**config.mk**
```make
export PLATFORM = asap7
export DESIGN_NAME = vga_grid_renderer
export DESIGN_NICKNAME = d
export VERILOG_FILES = /design/src/rtl/vga_grid_pkg.sv /design/src/rtl/vga_timing_gen.sv /design/src/rtl/vga_grid_renderer.sv
export SDC_FILE = /design/constraint.sdc
export NUM_CORES = 1
export LEC_CHECK = 0
export BUFFER_PORTS_ARGS = -buffer_cell BUFx4_ASAP7_75t_R
export CAP_MARGIN = 10
export CORE_ASPECT_RATIO = 1.1
export CORE_MARGIN = 1.2
export CORE_UTILIZATION = 37
export CORNER = TC
export CTS_CLUSTER_DIAMETER = 15
export DETAILED_ROUTE_END_ITERATION = 8
export PLACE_DENSITY_LB_ADDON = 0.05
export SLEW_MARGIN = 0
export SYNTH_ARGS = -nofsm -noshare
export SYNTH_HDL_FRONTEND = slang
export SYNTH_SLANG_ARGS = --single-unit
```
**constraint.sdc**
```tcl
# times in ps, capacitances in fF
create_clock -name clk -period 1040 [get_ports clk]
set_input_delay 104 -clock clk [delete_from_list [all_inputs] [get_ports clk]]
set_output_delay 104 -clock clk [all_outputs]
set_load 0.5 [all_outputs]
```
**src/rtl/vga_grid_pkg.sv**
```systemverilog
// Shared types, colours and timing helpers for the VGA grid renderer.
package vga_grid_pkg;

    typedef enum logic [1:0] {
        EMPTY  = 2'b00,
        P1     = 2'b01,
        P2     = 2'b10,
        HILITE = 2'b11
    } cell_state_t;

    typedef struct packed {
        logic [7:0] r;
        logic [7:0] g;
        logic [7:0] b;
    } rgb_t;

    localparam rgb_t RGB_BLACK  = 24'h000000;
    localparam rgb_t RGB_BLUE   = 24'h0000FF;
    localparam rgb_t RGB_WHITE  = 24'hFFFFFF;
    localparam rgb_t RGB_RED    = 24'hFF0000;
    localparam rgb_t RGB_YELLOW = 24'hFFFF00;
    localparam rgb_t RGB_GREEN  = 24'h00FF00;

    function automatic int h_total(input int act, input int fp, input int sync, input int bp);
        return act + fp + sync + bp;
    endfunction

    function automatic int v_total(input int act, input int fp, input int sync, input int bp);
        return act + fp + sync + bp;
    endfunction

endpackage

```
**src/rtl/vga_timing_gen.sv**
```systemverilog
// Pixel clock-enable divider, raster counters and raw (undelayed) sync/active.
module vga_timing_gen
    import vga_grid_pkg::*;
#(
    parameter int CLK_DIV  = 2,
    parameter int H_ACTIVE = 640,
    parameter int H_FP     = 16,
    parameter int H_SYNC   = 96,
    parameter int H_BP     = 48,
    parameter int V_ACTIVE = 480,
    parameter int V_FP     = 10,
    parameter int V_SYNC   = 2,
    parameter int V_BP     = 33,
    parameter int H_TOT    = h_total(H_ACTIVE, H_FP, H_SYNC, H_BP),
    parameter int V_TOT    = v_total(V_ACTIVE, V_FP, V_SYNC, V_BP),
    parameter int HW       = $clog2(H_TOT),
    parameter int VW       = $clog2(V_TOT)
) (
    input  logic          i_clk,
    input  logic          i_rst_n,
    output logic          o_pix_en,
    output logic          o_vga_clk,
    output logic [HW-1:0] o_hcnt,
    output logic [VW-1:0] o_vcnt,
    output logic          o_hs_raw,
    output logic          o_vs_raw,
    output logic          o_active,
    output logic          o_frame_start
);

    localparam int DW = (CLK_DIV > 1) ? $clog2(CLK_DIV) : 1;

    logic [DW-1:0] r_div;
    logic [DW-1:0] w_div_next;
    logic          w_pix_en;
    logic [HW-1:0] r_hcnt;
    logic [VW-1:0] r_vcnt;
    logic          r_vga_clk;

    assign w_pix_en   = (int'(r_div) == CLK_DIV - 1);
    assign w_div_next = w_pix_en ? '0 : r_div + 1'b1;

    // Divider; vga_clk is registered from the next count so it is high for the first half of each pixel.
    always_ff @(posedge i_clk or negedge i_rst_n) begin
        if (!i_rst_n) begin
            r_div     <= '0;
            r_vga_clk <= 1'b0;
        end else begin
            r_div     <= w_div_next;
            r_vga_clk <= (int'(w_div_next) < CLK_DIV / 2);
        end
    end

    // Raster counters advance once per pixel.
    always_ff @(posedge i_clk or negedge i_rst_n) begin
        if (!i_rst_n) begin
            r_hcnt <= '0;
            r_vcnt <= '0;
        end else if (w_pix_en) begin
            if (int'(r_hcnt) == H_TOT - 1) begin
                r_hcnt <= '0;
                if (int'(r_vcnt) == V_TOT - 1) r_vcnt <= '0;
                else                           r_vcnt <= r_vcnt + 1'b1;
            end else begin
                r_hcnt <= r_hcnt + 1'b1;
            end
        end
    end

    assign o_pix_en      = w_pix_en;
    assign o_vga_clk     = r_vga_clk;
    assign o_hcnt        = r_hcnt;
    assign o_vcnt        = r_vcnt;
    assign o_hs_raw      = !((int'(r_hcnt) >= H_ACTIVE + H_FP) && (int'(r_hcnt) < H_ACTIVE + H_FP + H_SYNC));
    assign o_vs_raw      = !((int'(r_vcnt) >= V_ACTIVE + V_FP) && (int'(r_vcnt) < V_ACTIVE + V_FP + V_SYNC));
    assign o_active      = (int'(r_hcnt) < H_ACTIVE) && (int'(r_vcnt) < V_ACTIVE);
    assign o_frame_start = w_pix_en && (r_hcnt == '0) && (r_vcnt == '0);

endmodule

```
**src/rtl/vga_grid_renderer.sv**
```systemverilog
// Board renderer: cell tracking, per-frame snapshot, blink phase and a 2-stage pixel pipeline.
module vga_grid_renderer
    import vga_grid_pkg::*;
#(
    parameter int CLK_DIV      = 2,
    parameter int H_ACTIVE     = 640,
    parameter int H_FP         = 16,
    parameter int H_SYNC       = 96,
    parameter int H_BP         = 48,
    parameter int V_ACTIVE     = 480,
    parameter int V_FP         = 10,
    parameter int V_SYNC       = 2,
    parameter int V_BP         = 33,
    parameter int ROWS         = 6,
    parameter int COLS         = 7,
    parameter int CELL         = 64,
    parameter int GRID_X0      = 96,
    parameter int GRID_Y0      = 48,
    parameter int RADIUS       = 26,
    parameter int BLINK_FRAMES = 30
) (
    input  logic                     clk,
    input  logic                     rst,
    input  logic                     visible,
    input  logic [2*ROWS*COLS-1:0]   board,
    output logic                     vga_clk,
    output logic                     vga_hs,
    output logic                     vga_vs,
    output logic                     vga_blk,
    output logic                     vga_sync,
    output logic [7:0]               red,
    output logic [7:0]               green,
    output logic [7:0]               blue,
    output logic                     frame_start
);

    localparam int H_TOT  = h_total(H_ACTIVE, H_FP, H_SYNC, H_BP);
    localparam int V_TOT  = v_total(V_ACTIVE, V_FP, V_SYNC, V_BP);
    localparam int HW     = $clog2(H_TOT);
    localparam int VW     = $clog2(V_TOT);
    localparam int CW     = $clog2(COLS + 1);
    localparam int RW     = $clog2(ROWS + 1);
    localparam int OW     = $clog2(CELL);
    localparam int FW     = $clog2(BLINK_FRAMES + 1);
    localparam int GRID_X1 = GRID_X0 + COLS * CELL;
    localparam int GRID_Y1 = GRID_Y0 + ROWS * CELL;
    localparam int R2     = RADIUS * RADIUS;

    logic          w_pix_en;
    logic [HW-1:0] w_hcnt;
    logic [VW-1:0] w_vcnt;
    logic          w_hs_raw;
    logic          w_vs_raw;
    logic          w_active;

    vga_timing_gen #(
        .CLK_DIV  (CLK_DIV),
        .H_ACTIVE (H_ACTIVE),
        .H_FP     (H_FP),
        .H_SYNC   (H_SYNC),
        .H_BP     (H_BP),
        .V_ACTIVE (V_ACTIVE),
        .V_FP     (V_FP),
        .V_SYNC   (V_SYNC),
        .V_BP     (V_BP)
    ) u_timing (
        .i_clk         (clk),
        .i_rst_n       (rst),
        .o_pix_en      (w_pix_en),
        .o_vga_clk     (vga_clk),
        .o_hcnt        (w_hcnt),
        .o_vcnt        (w_vcnt),
        .o_hs_raw      (w_hs_raw),
        .o_vs_raw      (w_vs_raw),
        .o_active      (w_active),
        .o_frame_start (frame_start)
    );

    logic [CW-1:0] r_col;
    logic [OW-1:0] r_xoff;
    logic [RW-1:0] r_row;
    logic [OW-1:0] r_yoff;
    logic [CW-1:0] w_col;
    logic [OW-1:0] w_xoff;
    logic [RW-1:0] w_row;
    logic [OW-1:0] w_yoff;
    logic          w_line_end;

    // The registered trackers hold the position of the current pixel; at the grid
    // origin they are overridden to zero so the reset lines up with the pixel itself.
    assign w_col      = (int'(w_hcnt) == GRID_X0) ? '0 : r_col;
    assign w_xoff     = (int'(w_hcnt) == GRID_X0) ? '0 : r_xoff;
    assign w_row      = (int'(w_vcnt) == GRID_Y0) ? '0 : r_row;
    assign w_yoff     = (int'(w_vcnt) == GRID_Y0) ? '0 : r_yoff;
    assign w_line_end = w_pix_en && (int'(w_hcnt) == H_TOT - 1);

    // Column/x-offset tracking; col parks at COLS past the last cell until the next line.
    always_ff @(posedge clk or negedge rst) begin
        if (!rst) begin
            r_col  <= '0;
            r_xoff <= '0;
        end else if (w_pix_en && (int'(w_col) < COLS)) begin
            if (int'(w_xoff) == CELL - 1) begin
                r_xoff <= '0;
                r_col  <= w_col + 1'b1;
            end else begin
                r_xoff <= w_xoff + 1'b1;
                r_col  <= w_col;
            end
        end
    end

    // Row/y-offset tracking, stepped once per line.
    always_ff @(posedge clk or negedge rst) begin
        if (!rst) begin
            r_row  <= '0;
            r_yoff <= '0;
        end else if (w_line_end && (int'(w_row) < ROWS)) begin
            if (int'(w_yoff) == CELL - 1) begin
                r_yoff <= '0;
                r_row  <= w_row + 1'b1;
            end else begin
                r_yoff <= w_yoff + 1'b1;
                r_row  <= w_row;
            end
        end
    end

    logic [2*ROWS*COLS-1:0] r_shadow;
    logic [FW-1:0]          r_frame_cnt;
    logic                   r_blink;
    logic                   w_snap;

    assign w_snap = w_pix_en && (w_hcnt == '0) && (int'(w_vcnt) == V_ACTIVE);

    // Board snapshot and blink phase both update at the start of vertical blanking.
    always_ff @(posedge clk or negedge rst) begin
        if (!rst) begin
            r_shadow    <= '0;
            r_frame_cnt <= '0;
            r_blink     <= 1'b0;
        end else if (w_snap) begin
            r_shadow <= board;
            if (int'(r_frame_cnt) == BLINK_FRAMES - 1) begin
                r_frame_cnt <= '0;
                r_blink     <= !r_blink;
            end else begin
                r_frame_cnt <= r_frame_cnt + 1'b1;
            end
        end
    end

    logic              w_in_grid;
    int                w_idx;
    logic signed [OW:0] w_dx;
    logic signed [OW:0] w_dy;

    assign w_in_grid = (int'(w_hcnt) >= GRID_X0) && (int'(w_hcnt) < GRID_X1) &&
                       (int'(w_vcnt) >= GRID_Y0) && (int'(w_vcnt) < GRID_Y1) &&
                       (int'(w_col) < COLS) && (int'(w_row) < ROWS);
    assign w_idx     = w_in_grid ? (int'(w_row) * COLS + int'(w_col)) : 0;
    assign w_dx      = $signed({1'b0, w_xoff}) - $signed((OW + 1)'(CELL / 2));
    assign w_dy      = $signed({1'b0, w_yoff}) - $signed((OW + 1)'(CELL / 2));

    cell_state_t        r_s1_cell;
    logic signed [OW:0] r_s1_dx;
    logic signed [OW:0] r_s1_dy;
    logic               r_s1_in_grid;
    logic               r_s1_active;
    logic               r_s1_hs;
    logic               r_s1_vs;

    // Stage 1: cell lookup, centre offsets, and first delay of the sync/active strobes.
    always_ff @(posedge clk or negedge rst) begin
        if (!rst) begin
            r_s1_cell    <= EMPTY;
            r_s1_dx      <= '0;
            r_s1_dy      <= '0;
            r_s1_in_grid <= 1'b0;
            r_s1_active  <= 1'b0;
            r_s1_hs      <= 1'b1;
            r_s1_vs      <= 1'b1;
        end else if (w_pix_en) begin
            r_s1_cell    <= w_in_grid ? cell_state_t'(r_shadow[2*w_idx +: 2]) : EMPTY;
            r_s1_dx      <= w_dx;
            r_s1_dy      <= w_dy;
            r_s1_in_grid <= w_in_grid;
            r_s1_active  <= w_active;
            r_s1_hs      <= w_hs_raw;
            r_s1_vs      <= w_vs_raw;
        end
    end

    int   w_d2;
    logic w_disc;
    rgb_t w_rgb;

    // Stage 2 colour select: disc test against the squared radius, then palette by cell state.
    always_comb begin
        w_d2   = int'(r_s1_dx) * int'(r_s1_dx) + int'(r_s1_dy) * int'(r_s1_dy);
        w_disc = (w_d2 <= R2);
        w_rgb  = RGB_BLACK;
        if (r_s1_active && visible && r_s1_in_grid) begin
            if (!w_disc) begin
                w_rgb = RGB_BLUE;
            end else begin
                case (r_s1_cell)
                    P1:      w_rgb = RGB_RED;
                    P2:      w_rgb = RGB_YELLOW;
                    HILITE:  w_rgb = r_blink ? RGB_GREEN : RGB_WHITE;
                    default: w_rgb = RGB_WHITE;
                endcase
            end
        end
    end

    rgb_t r_rgb;

    // Stage 2 output registers keep colour and sync aligned.
    always_ff @(posedge clk or negedge rst) begin
        if (!rst) begin
            r_rgb   <= RGB_BLACK;
            vga_hs  <= 1'b1;
            vga_vs  <= 1'b1;
            vga_blk <= 1'b0;
        end else if (w_pix_en) begin
            r_rgb   <= w_rgb;
            vga_hs  <= r_s1_hs;
            vga_vs  <= r_s1_vs;
            vga_blk <= r_s1_active;
        end
    end

    assign red      = r_rgb.r;
    assign green    = r_rgb.g;
    assign blue     = r_rgb.b;
    assign vga_sync = 1'b0;

endmodule

```
After elaboration in Yosys (flattened, before gate mapping)
Cells that the tools add are included.

Flip-flop bits (word level): 177. Latch bits: 0. RAM bits: 0. Bits in read-only memories: 0. Bits of input ports: 87. Output and inout bits: 30. Logic and storage cells: 106. Memories: 0.

Add/sub/neg operators: 12. Multipliers: 3. Divide/modulo/power cells: 0. Magnitude comparators: 14. Equality and inequality tests: 11. Shift operators: 1. Multiplexer cells: 18. Bitwise logic cells: 0. Reduce and logical (&&, ||, !) cells: 23.

Operator list (count): 84-bit by 9-bit variable part select with 2-bit output (1); 24-bit two-way mux (3); 24-bit case mux with 3 select lines (1); 10-bit less-than comparator, second input constant (3); 10-bit by 9-bit less-than comparator with 1-bit output, second input constant (3); 7-bit by 7-bit multiplier with 14-bit output (2); 6-bit two-way mux (4); 10-bit by 1-bit adder with 10-bit output, second input constant (2); 10-bit equality test, second input constant (2); 10-bit logical NOT (2); 10-bit two-way mux (2); 1-bit logical AND (16); 14-bit by 14-bit adder with 15-bit output (1); 15-bit by 11-bit less-or-equal comparator with 1-bit output, second input constant (1); 6-bit by 6-bit subtractor with 7-bit output, second input constant (2); 6-bit by 1-bit adder with 6-bit output, second input constant (2); 6-bit by 1-bit equality test with 1-bit output, second input constant (2); 3-bit two-way mux (4); 10-bit by 7-bit equality test with 1-bit output, second input constant (1); 10-bit by 8-bit equality test with 1-bit output, second input constant (1); 10-bit by 9-bit equality test with 1-bit output, second input constant (1); 10-bit greater-or-equal comparator, second input constant (1); 10-bit by 6-bit greater-or-equal comparator with 1-bit output, second input constant (1); 10-bit by 7-bit greater-or-equal comparator with 1-bit output, second input constant (1); other kinds (17) (23).

Depth between registers and ports, before layout
Gate-level depths: netlist (run 1).

Depth in word-level cells: 9. Depth in mapped cells: 25. Depth with buffers taken out: 22.

Hierarchy
From an unflattened synthesis (run 1), not the netlist that was laid out.

Cells, all modules: 1241. Area total of the unflattened synthesis: 168.268 um^2.

Modules (own cells, without submodules): vga_grid_renderer (times used 1, cells each 1115, area each 149.970 um^2, sequential area each 50.039 um^2); vga_timing_gen (times used 1, cells each 126, area each 18.298 um^2, sequential area each 8.340 um^2).

Least setup slack after synthesis (run 1)
Ideal clock, no wire load.

Path type: register to register. Start: register r_s1_dy[5]. End: register r_rgb, in the netlist blue[6]. Data arrival time: 856.1 ps. Path slack: 175.1 ps. Stages on the path, launching flop included: 19. Path buffers: 2. Cells stage by stage: DFFASRHQNx1 > BUFx2 > OR2x2 > BUFx2 > XNOR2x2 > FAx1 > FAx1 > INVx1 > FAx1 > FAx1 > FAx1 > OR4x1 > OA211x2 > OA31x2 > MAJx2 > MAJx2 > AND4x1 > OR4x1 > AO22x1.

Longest elaborated chain between the ends: 5.

RTL lines: from (decl) (line vga_grid_renderer.sv:167) `logic signed [OW:0] r_s1_dy;`; from (signal assigned) (line vga_grid_renderer.sv:186) `r_s1_dy <= w_dy;`; 7-bit by 7-bit multiplier with 14-bit output (line vga_grid_renderer.sv:200) `w_d2 = int'(r_s1_dx) * int'(r_s1_dx) + int'(r_s1_dy) * int'(r_s1_dy);`; 14-bit by 14-bit adder with 15-bit output (line vga_grid_renderer.sv:200); 15-bit by 11-bit less-or-equal comparator with 1-bit output (line vga_grid_renderer.sv:201) `w_disc = (w_d2 <= R2);`; 24-bit two-way mux (line vga_grid_renderer.sv:204) `if (!w_disc) begin`; 24-bit two-way mux (line vga_grid_renderer.sv:203) `if (r_s1_active && visible && r_s1_in_grid) begin`; to (signal assigned) (line vga_grid_renderer.sv:227) `r_rgb <= w_rgb;`; to (decl) (line vga_grid_renderer.sv:217) `rgb_t r_rgb;`.

Every way passes these cells. A chain may end at the register's enable or synchronous reset.

Worst setup path in the final report (run 1)
Start: register r_s1_dy[5]. End: register r_rgb, in the netlist green[6].

Same word-level chain as after synthesis.

==> summary.md, run 1 <==
| Metric | Value |
|---|---|
| Initial core utilization | `37.8%` |
| Wire length on M3 | `between 1500 and 2000 um` |
| Vias in the first global route | `around 10000` |
| DP HPWL | `roughly 2700 um` |
| Yosys cell types | `52` |
| VDD IR max | `1.33 mV` |
| Pin count of the biggest net entering global routing | `160` |
| DR WL M4 | `slightly below 200 um` |
| CTS max path bufs | `2` |
| Skew-Pair Late Insertion Delay | `roughly 81 ps` |
| Sum of negative setup slack | `0 ps` |
| GRT Overall Usage | `8.33%` |
| Multi-input gate area | `~91 um^2` |
| Seq/Total Area, Yosys | `a little over a third` |
| CP Launch Type | `flop` |
| Core area | `roughly 430 um^2` |
| Post-synth top area share | `35.9%` |
| Rel. slew slack | `approximately 23%` |
| Synth area leaders | `DFFASRHQNx1 (36%), AO21x1 (7.3%), NOR2x1 (5.9%)` |
| Final min period | `about 900 ps` |
| Final hold vios | `0` |
| Status | `finished, final reports clean` |
| Fraction of layout cells with a size suffix above 1 | `29.2%` |
| Global-route wire length before repair | `5750 um` |
| Vias per cell | `roughly 7` |
| Yosys top cell by area | `DFFASRHQNx1` |
| Power per standard cell area | `1790 mW/mm^2` |
| NetSw | `between 0.08 and 0.09 mW` |
| WP data required | `between 1000 and 1500 ps` |
| Global route total overflow | `0` |
| Post-synthesis instance area | `around 160 um^2` |
| Sequential share of power | `~30%` |
| Critical path class | `reg2reg` |
| Die area | `about 550 um^2` |
| Antenna diodes | `0` |
| Row count | `80` |
| GPL Wtd Cong | `roughly 0.58` |
| YS warnings | `1` |
| Antenna viol nets, final | `0` |
| Drt first-iter violations | `241` |
| H-Tree Depth | `4` |
| # port buffers | `115` |
| Synth-to-layout area growth | `14.7%` |
| Cts hold-fix bufs | `0` |
| Main synth FF type | `DFFASRHQNx1` |
| Cell leakage power | `175 nW` |
| Root buffer cell | `BUFx8` |
| Syn avg cell area | `about 0.14 um^2` |
| Power after layout | `between 0.3 and 0.4 mW` |
| Pint | `approximately 0.25 mW` |
| TritonCTS clock tree | `built` |
| Setup-violating endpoint count in the final report | `0` |
| Max-Cap Viols | `0` |
| Num CTS Buffers | `17` |
| M2 wire length | `about 1500 um` |
| Min-Delay Path Class | `in2async` |
| WL per Instance | `2.38 um` |
| Worst slew pin tran | `between 200 and 250 ps` |
| Clock power share | `between 60% and 70%` |
| Nets | `between 1500 and 2000` |
| Residual DRC | `0` |
| Highest Signal Layer | `M5` |
| Clk sinks | `154` |
| Total Routed Length | `about 3700 um` |
| Clock transition at the registers of the reported paths | `13 ps` |
| Fillers | `about 2200` |
| Clock skew | `7.60 ps` |
| Vias | `11063` |
| #FFs+latches synth | `around 150` |
| Switch share | `26.5%` |
| Fmax | `~1100 MHz` |
| CP Max Fanout | `14` |
| Async set-reset flop share out of synthesis | `100%` |
| Combinational power share | `between 5 and 6%` |
| IO Pins | `roughly 120` |
| Slew Viols, Final | `0` |
| Tcrit/Tclk final | `between 80 and 90%` |
| Router iterations before antenna repair | `4` |
| DIE HEIGHT | `about 24 um` |
| CP arrival | `955 ps` |
| Endpoint type of the worst setup path | `flop` |
| Setup Fix Bufs, Post-CTS | `0` |
| Mapped Cells | `~1200` |
| Register area | `around 60 um^2` |
| Post-CTS sizing | `0` |
| Die width | `approximately 22 um` |
| RSZ-0062 raised after global routing | `false` |
[flip-flops by register name, summed over array words and instances, names as in the netlist, 5 cells and up]
name,cells
r_s1_dy,6
u_timing.o_hcnt,10
u_timing.o_vcnt,10
r_shadow,84
r_xoff,6
r_frame_cnt,5
r_yoff,6
r_s1_dx,6
[stage by stage]
stage	instance area (um^2)	setup slack, ps	util (%)	cells	hold slack [ps]
floorplan	169	175	-	1339	55.4
global placement	179	156	41.6	1526	60.1
detailed placement	179	150	41.6	1526	60.2
CTS	186	148	43.3	1558	42.6
global route	187	116	43.4	1559	33.3
finish	187	144	43.4	1559	32.4
[cell usage after synthesis (19+ instances only)]
| cell type | instances |
|---|---|
| OA21x2 | 37 |
| BUFx2 | 74 |
| AND3x1 | 33 |
| NOR2x1 | 110 |
| AND2x2 | 40 |
| NAND2x1 | 51 |
| OAI21x1 | 37 |
| AOI211x1 | 19 |
| AO21x1 | 135 |
| OR3x1 | 58 |
| DFFASRHQNx1 | 154 |
| XOR2x2 | 27 |
| INVx1 | 113 |
| OR2x2 | 37 |
| FAx1 | 44 |
| XNOR2x2 | 37 |
[cell type report]
| cell class | instances | share of cell area (%) |
|---|---|---|
| Clock buffer | 25 | 3.56 |
| Sequential cell | 154 | 31.3 |
| Inverter | 115 | 2.71 |
| Tie cell | 155 | 3.63 |
| Multi-Input combinational cell | 816 | 48.9 |
| Tap cell | 160 | 2.50 |
| Timing Repair Buffer | 127 | 7.13 |
| Clock inverter | 7 | 0.328 |
[metal layers]
| layer | track usage, % | vias to the layer above |
|---|---|---|
| M1 | - | 4130 |
| M2 | 18.7 | 6419 |
| M3 | 17.3 | 414 |
| M4 | 2.12 | 100 |
| M5 | 2.48 | 0 |
| M6 | 0 | 0 |
| M7 | 0 | - |
[path summary, 6_finish.rpt]
check / from / endpoint / slack, ps / depth (start not counted)
min in group clk: board[43] / r_shadow[43] / 51 / 2
max in group asynchronous: rst / r_shadow[4] / 854 / 2
min: rst / r_frame_cnt[4] / 32 / 1
max: r_s1_dy[5] / green[6] / 144 / 20
min reg2reg: r_s1_vs / r_s1_vs / 59 / 1
max reg2reg: r_s1_dy[5] / green[6] / 144 / 20
[critical path, stage by stage, from the launching register on]
cell	delay (ps)
DFFASRHQNx1	109
OR2x2	66
XNOR2x2	42
XNOR2x2	39
FAx1	30
FAx1	97
FAx1	32
XOR2x2	42
XNOR2x2	37
XNOR2x1	23
XNOR2x1	36
XNOR2x2	41
XNOR2x1	26
XNOR2x2	42
FAx1	47
NAND2x1	28
AND2x2	24
AO22x2	27
AO21x1	20
AND4x1	34
AO32x1	26
[cells in the final DEF, fill, tap and decap left out, types with 27 or more instances in the layout]
cell type,count
NOR2x1,110
XOR2x2,27
DFFASRHQNx1,154
INVx1,113
OA21x2,37
OR3x1,58
OR2x2,37
BUFx4,115
NAND2x1,51
TIEHIx1,154
FAx1,44
OAI21x1,37
XNOR2x2,37
AO21x1,135
AND3x1,33
AND2x2,40
[power groups by stage]
stage	combinational, mW	clock, mW	sequential (mW)
after floorplan	0.00409	0	0.103
after global placement	0.0172	0	0.103
after detailed placement	0.0172	0	0.103
after CTS	0.0172	0.219	0.101
after global routing	0.0183	0.225	0.101
final	0.0171	0.216	0.101
[logic make-up (layout without fill, tap and decap cells)]
kind of cell | count (synthesis) | in the layout | synth area share [%]
simple gates | 402 | 402 | 23.2
fa+ha+maj | 56 | 56 | 6.49
flops | 154 | 154 | 35.9
other cells | 2 | 155 | 0.0537
buf+inv | 214 | 274 | 8.06
compound gates | 291 | 291 | 19.7
xor+xnor | 67 | 67 | 6.63
No activity file was read; power rests on OpenSTA's default activity.
==> run 2, diff against run 1 <==
--- a/config.mk
+++ b/config.mk
@@ -5,15 +5,15 @@
 export SDC_FILE = /design/constraint.sdc
 export NUM_CORES = 1
 export LEC_CHECK = 0
-export BUFFER_PORTS_ARGS = -buffer_cell BUFx4_ASAP7_75t_R
+export BUFFER_PORTS_ARGS = -buffer_cell BUFx2_ASAP7_75t_R
 export CAP_MARGIN = 10
-export CORE_ASPECT_RATIO = 1.1
+export CORE_ASPECT_RATIO = 1.25
 export CORE_MARGIN = 1.2
 export CORE_UTILIZATION = 37
 export CORNER = TC
 export CTS_CLUSTER_DIAMETER = 15
 export DETAILED_ROUTE_END_ITERATION = 8
-export PLACE_DENSITY_LB_ADDON = 0.05
+export PLACE_DENSITY = 0.56
 export SLEW_MARGIN = 0
 export SYNTH_ARGS = -nofsm -noshare
 export SYNTH_HDL_FRONTEND = slang
==> run 2 against run 1 <==
The flow now finishes with violations (max-slew violations). Non-clock buffer count is 1 higher. Sequential power about the same. Total power decreased by 3.7%. Highest routed layer unchanged.
==> summary.md, run 2 (synthesized netlist as in run 1, its figures left out) <==
| Metric | Value |
|---|---|
| Status | `finished, violations left` |
| Failing checks | `max-slew violations` |
| Min-Delay Path Class | `in2reg` |
| Endpoint type of the worst setup path | `flop` |
| Sum of negative setup slack | `0 ps` |
| DIE HEIGHT | `around 26 um` |
| Post-CTS sizing | `0` |
| Critical path class | `reg2reg` |
| CP Cell Sequence | `OR2x2, FAx1, INVx1, FAx1, FAx1, INVx1, FAx1, FAx1, FAx1, OR4x1, OA211x2, OA31x2, MAJx2, MAJx2, AND4x1, OR4x1, AO22x1` |
| IO Pins | `~120` |
| CP arrival | `roughly 980 ps` |
| DP HPWL | `between 2000 and 3000 um` |
| CP Max Fanout | `9` |
| Worst path top cell family by delay | `adder cells` |
| Pin count of the biggest net entering global routing | `roughly 140` |
| Die area | `roughly 550 um^2` |
| CP max stage delay | `116 ps` |
| Setup-violating endpoint count in the final report | `0` |
| Residual DRC | `0` |
| Nets | `around 1500` |
| Global-route wire length before repair | `~5600 um` |
| Total Routed Length | `~3500 um` |
| # port buffers | `~120` |
| Cell total after placement | `1540` |
| Vias per cell | `around 7.1` |
| Die width | `around 21 um` |
| Most frequent CP cell | `FAx1` |
| Antenna diodes | `0` |
| Commonest cells after routing, fill and taps aside | `DFFASRHQNx1 (154), TIEHIx1 (154), AO21x1 (135), BUFx2 (115), INVx1 (113)` |
| Core area | `roughly 430 um^2` |
| Fmax | `about 1100 MHz` |
| Clk sinks | `between 150 and 200` |
| GRT Overall Usage | `7.85%` |
| Root buffer cell | `BUFx8` |
| Antenna viol nets, final | `0` |
| Critical path's slowest cell | `FAx1` |
| Final min period | `a little over 900 ps` |
| Vias | `11158` |
| Tcrit/Tclk final | `~88%` |
| Max-Cap Viols | `0` |
| Most flop-heavy register | `r_shadow` |
| GPL Wtd Cong | `about 0.56` |
| H-Tree Depth | `4` |
| Initial core utilization | `37.5%` |
| VDD IR max | `1.43 mV` |
| Clock skew | `12.7 ps` |
| Setup Fix Bufs, Post-CTS | `0` |
| Slew Viols, Final | `36` |
| TritonCTS clock tree | `built` |
| Skew-Pair Late Insertion Delay | `approximately 86 ps` |
| Power per standard cell area | `~1800 mW/mm^2` |
| Vias in the first global route | `10562` |
| WL per Instance | `approximately 2.2 um` |
| Row count | `between 80 and 90` |
| Router iterations before antenna repair | `4` |
| Clock transition at the registers of the reported paths | `between 10 and 15 ps` |
| WP data required | `1110 ps` |
| CP Launch Type | `flop` |
| CP bufs+invs | `2` |
| Cell leakage power | `166 nW` |
| Drt first-iter violations | `about 270` |
| CTS max path bufs | `2` |
| Rel. slew slack | `-5.48%` |
| RSZ-0062 raised after global routing | `false` |
| Max reg flops | `84` |
| Cts hold-fix bufs | `0` |
| Fraction of layout cells with a size suffix above 1 | `29.2%` |
| Num CTS Buffers | `17` |
| Synth-to-layout area growth | `12.8%` |
| Global route total overflow | `0` |
| Worst slew pin tran | `roughly 340 ps` |
| Final hold vios | `0` |
| Post-route insts no fill | `1572` |
run 2: changes by cell type in the layout (fill, tap and decap cells not counted), sizes merged:
cell / change
BUF: -5
INV: +3
CKINVDC: +3
run 2: area by class of cell:
class | instances | area [um^2]
tie | 155 | 6.78
timing repair buffer | 128 | 9.72
clock inverter | 13 | 1.98
sequential | 154 | 58.4
multi-input combinational | 816 | 91.2
clock buffer | 19 | 5.55
fill | 2231 | 250
inverter | 115 | 5.06
tap | 172 | 5.02
run 2: worst register-to-register path, stage delays in order (launching register included):
cell	delay, ps
DFFASRHQNx1	89
OR2x2	51
FAx1	61
INVx1	22
FAx1	60
FAx1	53
INVx1	23
FAx1	69
FAx1	76
FAx1	116
OR4x1	60
OA211x2	43
OA31x2	29
MAJx2	38
MAJx2	34
AND4x1	23
OR4x1	34
AO22x1	26
run 2: through the flow:
stage | cell area (um^2) | power (mW) | utilization (%) | hold WS [ps] | worst slack, ps
detailed placement | 176 | 0.117 | 40.6 | 59.5 | 126
floorplan | 169 | 0.107 | - | 55.4 | 175
global route | 184 | 0.332 | 42.3 | 36.0 | 97.1
finish | 184 | 0.322 | 42.3 | 38.6 | 126
global placement | 176 | 0.117 | 40.6 | 59.1 | 130
CTS | 184 | 0.325 | 42.3 | 36.2 | 123
run 2: final timing paths:
check	slack, ps	depth (start not counted)	endpoint	startpoint
hold reg to reg	59	1	r_s1_vs	r_s1_vs
max in group asynchronous	852	2	r_shadow[1]	rst
setup / recovery	126	17	blue[6]	r_s1_dy[4]
setup reg to reg	126	17	blue[6]	r_s1_dy[4]
min in group asynchronous	41	1	u_timing.o_vcnt[0]	rst
hold / removal	39	2	r_shadow[34]	board[34]
run 2: metal layers:
layer,GRT usage (%),part of all wire [%],routed length [um],vias to the layer above
M1,-,-,-,4132
M2,16.6,37,1290,6518
M3,17.5,55,1920,415
M4,2.02,5.8,203,93
M5,1.77,2.6,90,0
M6,0,0,0,0
M7,0,0,0,-
run 2: power by group:
group          switching, mW  leakage [nW]  internal (mW)
combinational        0.00924           132        0.00441
sequential                 0          22.8          0.101
clock                 0.0863          10.4          0.120
total                 0.0955           166          0.226
==> run 3, diff against run 2 <==
--- a/config.mk
+++ b/config.mk
@@ -5,6 +5,7 @@
 export SDC_FILE = /design/constraint.sdc
 export NUM_CORES = 1
 export LEC_CHECK = 0
+export ABC_AREA = 1
 export BUFFER_PORTS_ARGS = -buffer_cell BUFx2_ASAP7_75t_R
 export CAP_MARGIN = 10
 export CORE_ASPECT_RATIO = 1.25
==> run 3 against run 2 <==
The flow now finishes without violations. Worst setup slack better by 18 ps. Via count is 1.5% higher. Wire length rose by 0.31%. Synthesized cell count rose by 11%. Total power is 2.4% higher. Clock skew shrank 5.0 ps. Sequential power hardly changed. Synthesized area is 2.6% higher. Register-to-register slack gained 18 ps. Cell count increased by 9.7%. Critical endpoint is now green[6]. Highest routed layer unchanged.
==> summary.md, run 3 <==
| Metric | Value |
|---|---|
| Residual DRC | `0` |
| CTS max path bufs | `2` |
| Syn avg cell area | `between 0.1 and 0.15 um^2` |
| Vias in the first global route | `roughly 11000` |
| Cell leakage power | `170 nW` |
| Rel. slew slack | `between 15 and 20%` |
| Post-synthesis adder-cell area fraction | `under 10%` |
| FF-to-FF path depth | `23` |
| Fraction of layout cells with a size suffix above 1 | `between 20% and 30%` |
| Row count | `87` |
| Synth area leaders | `DFFASRHQNx1 (35%), NOR2x1 (8.9%), AO21x1 (8.2%)` |
| Clock skew | `about 7.8 ps` |
| Pin count of the biggest net entering global routing | `between 80 and 90` |
| Skew-Pair Late Insertion Delay | `roughly 80 ps` |
| Hold Crit Start | `board[47]` |
| Async set-reset flop share out of synthesis | `100%` |
| Register area | `just under 60 um^2` |
| Global-route wire length before repair | `between 5000 and 6000 um` |
| XOR/XNOR Fraction of Synth Area | `just under 6%` |
| Router iterations before antenna repair | `4` |
| Seq/Total Area, Yosys | `around a third` |
| Max reg flops | `84` |
| Vias per cell | `around 6.6` |
| # port buffers | `115` |
| Status | `finished, final reports clean` |
| Root buffer cell | `BUFx8` |
| Tcrit/Tclk final | `86.1%` |
| Clock transition at the registers of the reported paths | `16 ps` |
| DR WL M4 | `208 um` |
| Core area | `445 um^2` |
| Yosys top cell by area | `DFFASRHQNx1` |
| Clk sinks | `roughly 150` |
| H-Tree Depth | `4` |
| CP Cell Sequence | `NOR2x1, XNOR2x2, XOR2x2, FAx1, FAx1, INVx1, FAx1, FAx1, FAx1, INVx1, XOR2x2, NAND3x1, NAND2x1, AO21x1, AOI21x1, NOR2x1, INVx1, OAI21x1, INVx2, NAND2x1, NOR2x1, NAND3x1, OAI21x1` |
| VDD IR max | `1.22 mV` |
| Most common cell in the netlist | `INVx1` |
| Post-CTS sizing | `0` |
| Worst path top cell family by delay | `adder cells` |
| Power after layout | `0.329 mW` |
| YS warnings | `1` |
| Initial core utilization | `between 30% and 40%` |
| Mapped Cells | `1318` |
| Placed cell area | `around 180 um^2` |
| CP max stage delay | `96 ps` |
| Die area | `560 um^2` |
| Yosys cell types | `39` |
| Worst Hold End | `r_shadow[47]` |
| Switch share | `29.3%` |
| Post-synthesis instance area | `approximately 170 um^2` |
| RR Endpoint | `green[6]` |
| WP data required | `approximately 1100 ps` |
| Simple-gate portion of the synthesized area | `about a quarter` |
| Final min period | `around 900 ps` |
| Num CTS Buffers | `17` |
| CP arrival | `about 950 ps` |
| Wire length on M3 | `1860 um` |
| Global route total overflow | `0` |
| Antenna viol nets, final | `0` |
| Critical path class | `reg2reg` |
| Fillers | `approximately 2400` |
| R2r startpoint | `r_s1_dy[0]` |
| WL per Instance | `~2.0 um` |
| Fmax | `1120 MHz` |
| CP Max Fanout | `11` |
| Post-synth top area share | `34.9%` |
| Clock power share | `between 60% and 70%` |
| Total Routed Length | `approximately 3500 um` |
| Final hold vios | `0` |
| Power per standard cell area | `~1700 mW/mm^2` |
| TritonCTS clock tree | `built` |
| Setup Fix Bufs, Post-CTS | `0` |
| M2 wire length | `1360 um` |
| Cts hold-fix bufs | `0` |
| CP Launch Type | `flop` |
| Combinational power share | `4.2%` |
| Compound-Gate Fraction of Synth Area | `21.3%` |
| IO Pins | `approximately 120` |
| Pint | `approximately 0.23 mW` |
| NetSw | `approximately 0.097 mW` |
| GRT Overall Usage | `7.79%` |
| Sequential share of power | `a little under a third` |
| #FFs+latches synth | `~150` |
| Slew Viols, Final | `0` |
| Most flop-heavy register | `r_shadow` |
| DP HPWL | `about 2700 um` |
| Setup-violating endpoint count in the final report | `0` |
| RSZ-0062 raised after global routing | `false` |
| Nets | `between 1500 and 2000` |
| CP bufs+invs | `4` |
| Commonest non-fill, non-tap cell in the layout | `INVx1` |
| Most frequent CP cell | `FAx1` |
| Drt first-iter violations | `roughly 180` |
| Main synth FF type | `DFFASRHQNx1` |
| Multi-input gate area | `between 90 and 100 um^2` |
| Die width | `21.4 um` |
| Min-Delay Path Class | `in2reg` |
| Commonest cells after routing, fill and taps aside | `INVx1 (203), NOR2x1 (170), AO21x1 (156), DFFASRHQNx1 (154), TIEHIx1 (154)` |
| Largest family of logic cells by synthesized area | `simple AND/OR/NAND/NOR gates` |
| Sum of negative setup slack | `0 ps` |
| Endpoint type of the worst setup path | `flop` |
| Worst R2R Setup Slack | `~140 ps` |
| DIE HEIGHT | `26.2 um` |
| Synth top cells by count | `INVx1 (203), NOR2x1 (170), AO21x1 (156)` |
| Hold depth | `2` |
| Synth-to-layout area growth | `13.9%` |
| Max-Cap Viols | `0` |
| Worst slew pin tran | `262 ps` |
| Critical path's slowest cell | `DFFASRHQNx1` |
| GPL Wtd Cong | `~0.56` |
| Vias | `11330` |
| Antenna diodes | `0` |
| Design Area, Final | `about 190 um^2` |
[run 3: cell count changes in the layout (fill, tap and decap cells not counted), sizes merged, moves of 21 or more]
cell,before,now
XOR2,27,48
XNOR2,40,13
NAND2,51,95
OR2,37,4
OR3,58,17
AO21,135,156
INV,125,220
OAI21,37,61
AND4,35,7
AOI21,8,67
AND3,35,71
NOR2,112,176
[run 3: logic make-up after synthesis]
kind of cell	after synthesis
xor+xnor	61
other cells	2
simple gates	424
fa+ha+maj	47
compound gates	344
flops	154
buf+inv	286
[run 3: worst max-delay path by stage]
stage	start	endpoint	slack [ps]	cells after the start
final	r_s1_dy[0]	green[6]	144	23
after global routing	r_s1_dy[0]	green[6]	103	23
after global placement	r_s1_dy[0]	green[6]	158	23
after CTS	r_s1_dy[0]	green[6]	141	23
after floorplan	r_s1_dy[5]	green[6]	217	25
after detailed placement	r_s1_dy[0]	green[6]	142	23
[run 3: metrics by stage]
step / hold WS (ps) / std cells / util [%] / setup slack, ps
finish: 42.2 / 1725 / 42.7 / 144
global placement: 60.8 / 1693 / 41.0 / 158
CTS: 38.3 / 1725 / 42.7 / 141
detailed placement: 60.7 / 1693 / 41.0 / 142
floorplan: 44.0 / 1471 / - / 217
global route: 39.0 / 1725 / 42.7 / 103
[run 3: worst register-to-register path, stage by stage (launching register included)]
cell and delay, ps:
DFFASRHQNx1 96, NOR2x1 74, XNOR2x2 53, XOR2x2 35, FAx1 64, FAx1 59
INVx1 24, FAx1 70, FAx1 77, FAx1 64, INVx1 21, XOR2x2 32
NAND3x1 21, NAND2x1 20, AO21x1 35, AOI21x1 22, NOR2x1 13, INVx1 14
OAI21x1 16, INVx2 10, NAND2x1 10, NOR2x1 14, NAND3x1 15, OAI21x1 14
[run 3: final cells by class]
type	count	share of cell area [%]
Multi-Input combinational cell	876	49.2
Sequential cell	154	30.7
Inverter	211	4.92
Timing Repair Buffer	123	4.82
Tie cell	155	3.56
Clock buffer	20	3.10
Tap cell	174	2.67
Clock inverter	12	1.00
[run 3: power by group through the flow]
stage	Combinational (mW)	Clock (mW)	Sequential (mW)
5_1_grt	0.0149	0.223	0.101
3_3_place_gp	0.0137	0	0.103
2_1_floorplan	0.00409	0	0.103
6_report	0.0137	0.214	0.101
4_1_cts	0.0136	0.216	0.101
3_5_place_dp	0.0137	0	0.103
[run 3: layer usage]
metal,share of wire [%],track usage (%),up-vias
M1,-,-,4385
M2,39,17.0,6400
M3,53,17.1,462
M4,5.9,1.94,83
M5,2.4,1.64,0
M6,0,0,0
M7,0,0,-
